==> src/rtl/pixel_arb_pkg.sv <==
// Shared types and widths for the pixel write arbiter.
package pixel_arb_pkg;

    typedef enum logic {
        IDLE = 1'b0,
        WAIT = 1'b1
    } state_t;

    localparam int GAP_W  = 4;
    localparam int DROP_W = 8;

    localparam logic [DROP_W-1:0] DROP_MAX = {DROP_W{1'b1}};

endpackage

==> src/rtl/pixel_arb_rr.sv <==
// Two-requester grant selection. Compile-time option PIXEL_ARB_PRIO_EN selects
// strict r0 priority instead of round-robin.
module pixel_arb_rr (
    input  logic       valid0,
    input  logic       valid1,
    input  logic       last_grant,   // 0: r0 granted most recently, 1: r1
    output logic [1:0] grant
);

`ifdef PIXEL_ARB_PRIO_EN
    always_comb begin
        grant = 2'b00;
        if (valid0) begin
            grant = 2'b01;
        end else if (valid1) begin
            grant = 2'b10;
        end
    end
`else
    always_comb begin
        grant = {valid1, valid0};
        // On a tie the requester that did not win last time goes first.
        if (valid0 && valid1) begin
            grant = last_grant ? 2'b01 : 2'b10;
        end
    end
`endif

endmodule

==> src/rtl/pixel_write_arbiter.sv <==
// Arbitrates two pixel-write requesters onto one LED-controller pixel port,
// enforcing GAP idle cycles after each write. Option: PIXEL_ARB_PRIO_EN.
module pixel_write_arbiter
    import pixel_arb_pkg::*;
#(
    parameter int ASIZE = 6,
    parameter int CSIZE = 8,
    parameter int XMAX  = 63,
    parameter int YMAX  = 63,
    parameter int GAP   = 2
) (
    input  logic              clk,
    input  logic              rst_n,
    input  logic              r0_valid,
    output logic              r0_ready,
    input  logic [ASIZE-1:0]  r0_x,
    input  logic [ASIZE-1:0]  r0_y,
    input  logic [CSIZE-1:0]  r0_color,
    input  logic              r1_valid,
    output logic              r1_ready,
    input  logic [ASIZE-1:0]  r1_x,
    input  logic [ASIZE-1:0]  r1_y,
    input  logic [CSIZE-1:0]  r1_color,
    output logic [ASIZE-1:0]  pix_x,
    output logic [ASIZE-1:0]  pix_y,
    output logic [CSIZE-1:0]  pix_color,
    output logic              pix_write,
    output logic              busy,
    output logic [DROP_W-1:0] drop_cnt
);

    localparam logic [GAP_W-1:0] GAP_LOAD = GAP_W'(GAP);
    localparam logic [31:0]      X_LIM    = 32'(XMAX);
    localparam logic [31:0]      Y_LIM    = 32'(YMAX);

    state_t            state_reg;
    state_t            state_next;
    logic [GAP_W-1:0]  gap_reg;
    logic [GAP_W-1:0]  gap_next;
    logic              last_grant_reg;
    logic [1:0]        grant;
    logic              idle;
    logic              accept;
    logic              in_range;
    logic              write_go;
    logic              drop_go;
    logic [ASIZE-1:0]  sel_x;
    logic [ASIZE-1:0]  sel_y;
    logic [CSIZE-1:0]  sel_color;

    pixel_arb_rr u_rr (
        .valid0     (r0_valid),
        .valid1     (r1_valid),
        .last_grant (last_grant_reg),
        .grant      (grant)
    );

    assign idle      = (state_reg == IDLE);
    assign sel_x     = grant[1] ? r1_x     : r0_x;
    assign sel_y     = grant[1] ? r1_y     : r0_y;
    assign sel_color = grant[1] ? r1_color : r0_color;

    // Coordinates are widened so the bound check stays correct even when
    // XMAX/YMAX do not fit in ASIZE bits.
    assign in_range = ({{(32-ASIZE){1'b0}}, sel_x} <= X_LIM) &&
                      ({{(32-ASIZE){1'b0}}, sel_y} <= Y_LIM);
    assign accept   = idle && (grant != 2'b00);
    assign write_go = accept && in_range;
    assign drop_go  = accept && !in_range;

    // State register
    always_ff @(posedge clk or negedge rst_n) begin
        if (!rst_n) begin
            state_reg <= IDLE;
            gap_reg   <= '0;
        end else begin
            state_reg <= state_next;
            gap_reg   <= gap_next;
        end
    end

    // Next-state logic
    always_comb begin
        state_next = state_reg;
        gap_next   = gap_reg;
        case (state_reg)
            IDLE: begin
                if (write_go) begin
                    state_next = WAIT;
                    gap_next   = GAP_LOAD;
                end
            end
            WAIT: begin
                if (gap_reg != '0) begin
                    gap_next = gap_reg - 1'b1;
                end else begin
                    state_next = IDLE;
                end
            end
            default: begin
                state_next = IDLE;
                gap_next   = '0;
            end
        endcase
    end

    // FSM outputs
    always_comb begin
        r0_ready = idle && grant[0];
        r1_ready = idle && grant[1];
        busy     = !idle;
    end

    // Pixel port, grant pointer and drop counter
    always_ff @(posedge clk or negedge rst_n) begin
        if (!rst_n) begin
            pix_write      <= 1'b0;
            pix_x          <= '0;
            pix_y          <= '0;
            pix_color      <= '0;
            last_grant_reg <= 1'b1;
            drop_cnt       <= '0;
        end else begin
            pix_write <= write_go;
            if (write_go) begin
                pix_x          <= sel_x;
                pix_y          <= sel_y;
                pix_color      <= sel_color;
                last_grant_reg <= grant[1];
            end
            if (drop_go && (drop_cnt != DROP_MAX)) begin
                drop_cnt <= drop_cnt + 1'b1;
            end
        end
    end

endmodule

==> config.mk <==
export PLATFORM = ihp-sg13g2
export DESIGN_NAME = pixel_write_arbiter
export DESIGN_NICKNAME = d
export VERILOG_FILES = /design/src/rtl/pixel_arb_pkg.sv /design/src/rtl/pixel_arb_rr.sv /design/src/rtl/pixel_write_arbiter.sv
export SDC_FILE = /design/constraint.sdc
export NUM_CORES = 1
export LEC_CHECK = 0
export ABC_AREA = 1
export BUFFER_PORTS_ARGS = -buffer_cell sg13g2_buf_2
export CAP_MARGIN = 20
export CORE_MARGIN = 20
export CORE_UTILIZATION = 51
export CTS_CLUSTER_SIZE = 4
export DETAILED_ROUTE_END_ITERATION = 6
export HOLD_SLACK_MARGIN = 0.06
export PLACE_DENSITY_LB_ADDON = 0.15
export SYNTH_ARGS = -nofsm -noshare
export SYNTH_HDL_FRONTEND = slang
export SYNTH_HIERARCHICAL = 1
export SYNTH_SLANG_ARGS = --single-unit
==> constraint.sdc <==
create_clock -name clk -period 2.2 [get_ports clk]
set_clock_uncertainty 0.1 [all_clocks]
set_input_delay 0.22 -clock clk [delete_from_list [all_inputs] [get_ports clk]]
set_output_delay 0.22 -clock clk [all_outputs]
set_load 0.1 [all_outputs]
==> results of run 1 <==
==> kinds of logic (layout without fill, tap and decap cells) <==
family / Yosys count / after routing / synth area share, %
flops: 27 / 27 / 51.8
compound gates: 48 / 48 / 17.7
other cells: 1 / 8 / 0.284
simple gates: 65 / 65 / 20.7
buf+inv: 25 / 97 / 9.52
==> worst max-delay path by stage <==
stage / start / end / cells past startpoint
final: last_grant_reg / r1_ready / 6
after global routing: last_grant_reg / r1_ready / 6
after CTS: last_grant_reg / r1_ready / 6
after detailed placement: r1_valid / pix_x[5] / 10
after global placement: r1_valid / pix_x[5] / 10
after floorplan: state_reg / last_grant_reg / 3
==> metal layers <==
metal | routed length, µm | global-route usage [%] | vias up
Metal2 | 3270 | 17.3 | 561
Metal3 | 2350 | 9.41 | 24
Metal5 | 0 | 0 | -
Metal4 | 134 | 0 | 0
Metal1 | - | - | 701
==> worst reg2reg max path: cells and delay by family, from the launching register on <==
family	cells	stage delay [ps]
AND/OR/NAND/NOR	1	70
AO/OA/AOI/OAI	3	270
buffers and inverters	5	600
flip-flops	1	180
==> metrics by stage <==
step / hold slack, ps / cells
5_1_grt: 140 / 245
3_5_place_dp: 192 / 239
3_3_place_gp: 189 / 239
6_report: 146 / 245
2_1_floorplan: 177 / 173
4_1_cts: 140 / 245
==> layout by cell type (no fill, tap or decap) <==
cell type and n:
nor2_1 23, o21ai_1 21, nand2b_1 21, a21oi_2 3, nand2_2 3, tielo 8
inv_1 7, inv_4 2, nand3_1 1, inv_2 1, dfrbpq_1 27, nor2_2 1
a21oi_1 24, nand2_1 14, buf_4 5, nor2b_1 2, buf_1 13, buf_2 69
==> Yosys cell counts <==
| cell | number |
|---|---|
| a21oi_1 | 24 |
| nor2b_1 | 2 |
| nand3_1 | 1 |
| buf_1 | 12 |
| dfrbpq_1 | 27 |
| inv_2 | 1 |
| nor2_1 | 23 |
| tielo | 1 |
| inv_1 | 6 |
| inv_4 | 2 |
| nor2_2 | 1 |
| a21oi_2 | 3 |
| nand2_2 | 3 |
| buf_8 | 4 |
| o21ai_1 | 21 |
| nand2b_1 | 21 |
| nand2_1 | 14 |
==> cell type report <==
| type | instances | area share, % |
|---|---|---|
| clock buffers | 5 | 2.25 |
| inverters | 9 | 1.91 |
| tie cells | 8 | 1.80 |
| flip-flops and latches | 27 | 41.0 |
| repair buffers | 82 | 22.4 |
| multi-input cells | 113 | 30.5 |
| clock inverters | 1 | 0.169 |
==> power groups by stage <==
stage / clock (mW) / sequential [mW] / combinational [mW]
2_1_floorplan: 0 / 1.66 / 0.407
3_3_place_gp: 0 / 1.05 / 1.22
3_5_place_dp: 0 / 1.06 / 1.25
4_1_cts: 0.188 / 1.05 / 1.25
5_1_grt: 0.205 / 1.06 / 1.31
6_report: 0.182 / 1.05 / 1.24
==> metrics.txt, run 1 <==
status=finished, final reports clean; Final setup violation count=0; H-Tree Depth=2; first-pass GRT wire length=approximately 8600 µm; fin util=67.1%; kind of start point of the critical path=register; fraction of layout cells with a size suffix above 1=34.3%; CTS buffer count=5; # fillers=between 200 and 250; Reg clk slew, reported paths=50 ps; std cell rows=18; Top delay family on crit path=buffers and inverters; RSZ-0062 raised after global routing=false; initial antenna violation count=0; Combinational Power Share=about 50%; Slowest cell on crit path=buf_2; Antenna diodes=0; CTS tree=built; Worst Max-Slew Pin Slew=229 ps; core area=4800 µm²; synthesis-stage register bit count=27; GRT Overall Usage=approximately 6.4%; Crit Path Class=reg -> out; crit-path max FO=6; critical path's largest stage delay=250 ps; post-synth top area share=51.8%; FMAX=722 MHz; Placer Congestion=0.566; Netlist cell types=17; Die ar.=~12,000 µm²; Avg Inst Size Synth=15.4 µm²; FF/Latch Area=about 1300 µm²; internal power=1.31 mW; Initial Utilization=53.2%; CTS Hold Bufs=0; Sequential Power Share=between 40% and 50%; Setup WS post-layout=about 800 ps; hold path cells=3; Non-Filler Cell Area, Final=roughly 3200 µm²; vias in the first global route=1,295; endpoints failing hold=0; R2R depth=9; TritonRoute pass-1 iters=4; Gate Count Post-Synth=166; Sw Share=between 40% and 50%; CTS sink cnt=27; CTS root buf=buf_4; synthesis-to-finish area growth=26.1%; sum of negative setup slack=0 ps; drt drc=0; post-route antenna net violation count=0; Mapped Area=~2600 µm²; DR iter-0 viols=70; worst min-delay path class=in -> reg; Clock power frac=7.4%; die height=around 110 µm; Critical Path RT=1880 ps; GR Overflow Total=0; Routed wire per std cell=23.5 µm; Leak=120 nW; clk buf depth=2; reg-to-reg endpoint=pix_x[5]; Post-CTS Resized=0; Vias/cell=5.25; Max VDD drop=4.20 mV; die width=111 µm; worst hold path startpoint=r1_color[6]; max-fanout violation count=0; tap cells=0; final-stage net count=290; leading area contributor after synthesis=dfrbpq_1; slew margin rel.=90.9%; fin crit share=62.9%; crit path time final=1380 ps; largest net degree at the start of global routing=9; multi-input combinational cell area=982 µm²; Clk Latency, worst-skew pair=about 190 ps; total power=between 2 and 2.5 mW; cell area after placement=3140 µm²; Pwr Density=766 nW/µm²; sequential area share after synthesis=about half; Net Sw Power=1.16 mW; pre-CTS WS=810 ps; Via Count=1,286; synth warn=4; hold path endpoint=pix_color[6]; Largest Register=pix_color; Largest register FFs=8; count of final max-slew check failures=0; crit end category=output port; R2R Setup Slk=860 ps; port bufs=67; Post-CTS Setup Bufs=0; largest cells by area after synthesis=dfrbpq_1, a21oi_1, nand2b_1, o21ai_1, nor2_1; hpwl dp=4980 µm; Max Cap Viol=0; Arr. time, crit path=1060 ps; crit path buf inv count=4; worst-path cell chain=inv_1 -> a21oi_2 -> inv_4 -> buf_1 -> nor2_1 -> buf_2; final WL=5760 µm; R2R Path Start=last_grant_reg; I/O Pins=76; Largest regs=pix_color (8), pix_x (6), pix_y (6)
No activity file was read; power rests on OpenSTA's default activity.
==> run 2: changes to the inputs <==
- ABC_AREA: 1 -> 0
- CORE_UTILIZATION: 51 -> 47
- clock period: 2.2 -> 1.4 ns (I/O delays scaled with it)
==> run 2 against run 1 <==
Total power up 64%. Largest power group unchanged. Synthesized cell count down 34%. Critical path type unchanged. Global-route usage down 0.43 points. Final cell count down 24%. Sequential cell count unchanged.
==> metrics.txt, run 2 <==
status=finished, final reports clean; Avg Inst Size Synth=22.6 µm²; Largest regs=pix_color (8), pix_x (6), pix_y (6); Largest register FFs=8; Leak=131 nW; CTS tree=built; Placer Congestion=0.584; most frequent cells after synthesis=mux2_1, dfrbpq_1, buf_1, nand3_1, nor2_1; FMAX=781 MHz; Gate Count Post-Synth=110; std cell rows=18; Reg clk slew, reported paths=50 ps; H-Tree Depth=2; crit end category=output port; fin crit share=91.5%; post-synth top area share=53.3%; Max Cap Viol=0; sequential area share after synthesis=53.3%; Top FF cell, synth=dfrbpq_1; CTS buffer count=5; critical path's largest stage delay=190 ps; slew margin rel.=90.6%; Critical Path RT=1160 ps; Via Count=1,008; fin cells=187; Vias/cell=5.39; endpoints failing hold=0; Initial Utilization=50.4%; synth warn=4; leading area contributor after synthesis=dfrbpq_1; Sw Share=between 40% and 50%; Cell Count Post-Placement=181; Net Sw Power=1.79 mW; hpwl dp=4620 µm; R2R depth=7; Sequential Power Share=between 40% and 50%; cell area after placement=just over 3000 µm²; Final setup violation count=0; most common cell after layout, fill and taps aside=buf_2; Largest Register=pix_color; Combinational Power Share=52.0%; port bufs=67; count of final max-slew check failures=0; vias in the first global route=1,137; post-route antenna net violation count=0; first-pass GRT wire length=8040 µm; synthesis-to-finish area growth=27.5%; Clk Latency, worst-skew pair=190 ps; Slowest cell on crit path=dfrbpq_1; total power=4.06 mW; CTS root buf=buf_4; die height=about 110 µm; internal power=2.27 mW; final WL=5440 µm; Pwr Density=1280 nW/µm²; synthesis-stage register bit count=27; crit-path max FO=7; die width=~110 µm; Non-Filler Cell Area, Final=3170 µm²; Clock power frac=under 10%; Max VDD drop=10.5 mV; Top delay family on crit path=buffers and inverters; worst min-delay path class=in -> async; FF/Latch Area=about 1300 µm²; most frequent cells in the layout=buf_2, mux2_1, dfrbpq_1; Antenna diodes=0; TritonRoute pass-1 iters=3; WL Metal4=between 20 and 30 µm; crit path time final=1280 ps; cell with the most instances after synthesis=mux2_1; Netlist cell types=22; max-fanout violation count=0; DR iter-0 viols=16; GRT Overall Usage=5.98%; Mapped Area=2480 µm²; largest net degree at the start of global routing=9; Levels on crit path=5; Crit Path Class=reg -> out; core area=4930 µm²; RSZ-0062 raised after global routing=false; Routed wire per std cell=29.1 µm; Die ar.=between 10,000 and 15,000 µm²; WL Metal2=3160 µm; sum of negative setup slack=0 ps; CTS sink cnt=27; multi-input combinational cell area=~1000 µm²; final-stage net count=232; crit path buf inv count=3; # fillers=between 200 and 300; initial antenna violation count=0; fraction of layout cells with a size suffix above 1=43.3%; drt drc=0; Arr. time, crit path=around 1000 ps; CTS Hold Bufs=0; I/O Pins=between 70 and 80; largest cells by area after synthesis=dfrbpq_1, mux2_1, buf_1, buf_8, buf_16; kind of start point of the critical path=register; tap cells=0; GR Overflow Total=0; clk buf depth=2; Worst Max-Slew Pin Slew=236 ps; worst-path cell chain=inv_1 -> a21oi_1 -> buf_2 -> nor2b_2 -> buf_4; WL Metal3=2260 µm
## run 2: changes by cell type in the layout (fill, tap and decap cells not counted), sizes merged, moves of 2 or more
cell    delta
o21ai     -20
mux2      +40
nand2     -16
a21oi     -25
nand3      +3
and2       +2
buf        -5
nor2      -18
nor3       +2
inv        -6
nand2b    -19
## run 2: logic make-up (layout without fill, tap and decap cells)
logic type | count (synthesis) | after routing | share of synthesized area (%)
AOI/OAI and AO/OA | 5 | 5 | 2.04
DFF | 27 | 27 | 53.3
buffers and inverters | 16 | 86 | 7.45
and+or+nand+nor | 21 | 21 | 7.74
other | 1 | 8 | 0.292
muxes | 40 | 40 | 29.2
## run 2: layout make-up
class / count / area share (%)
clock buffer: 5 / 2.29
clock inverter: 1 / 0.172
inverter: 3 / 0.516
multi-input combinational: 66 / 30.8
sequential: 27 / 41.8
tie: 8 / 1.83
timing repair buffer: 77 / 22.6
## run 2: worst register-to-register path: stages (launching register included)
cell and delay, ps:
dfrbpq_1 190, inv_1 40, nand2b_1 70, and2_1 110, nor2_2 70, nor2_2 210
buf_4 200, mux2_1 170
## run 2: per-layer routing
metal   share of wire (%)  vias up  track usage, %
Metal1                  -      543               -
Metal2                 58      459            15.8
Metal3                 41        6            9.02
Metal4               0.51        0               0
Metal5                  0        -               0
## run 2: per-stage QoR
step	hold WS, ps	utilization [%]	setup slack (ps)
3_3_place_gp	184	62.4	80.4
4_1_cts	79.6	64.1	17.2
2_1_floorplan	137	-	114
3_5_place_dp	190	62.4	29.0
6_report	82.1	64.2	119
5_1_grt	75.9	64.2	46.8
## run 2: timing repair
| item | in CTS | in global routing |
|---|---|---|
| gates cloned | 0 | 0 |
| setup endpoints to repair | 1 | 17 |
| setup buffers | 0 | 0 |
| gates resized for setup | 1 | 3 |
## run 2: path summary, 6_finish.rpt
check                                from            to  slack (ps)
min                                 rst_n      pix_x[4]          80
max in group asynchronous           rst_n      pix_x[5]         820
min in group clk              r1_color[1]  pix_color[1]         120
max reg2reg                last_grant_reg  pix_color[6]         130
max                        last_grant_reg      r1_ready         120
min reg2reg                    gap_reg[3]    gap_reg[3]         200
## run 2: power groups by stage
| stage | Clock, mW | Sequential [mW] | Combinational [mW] |
|---|---|---|---|
| floorplan | 0 | 2.72 | 0.714 |
| global placement | 0 | 1.66 | 2.09 |
| detailed placement | 0 | 1.67 | 2.12 |
| CTS | 0.301 | 1.66 | 2.13 |
| global route | 0.330 | 1.68 | 2.19 |
| finish | 0.292 | 1.66 | 2.11 |
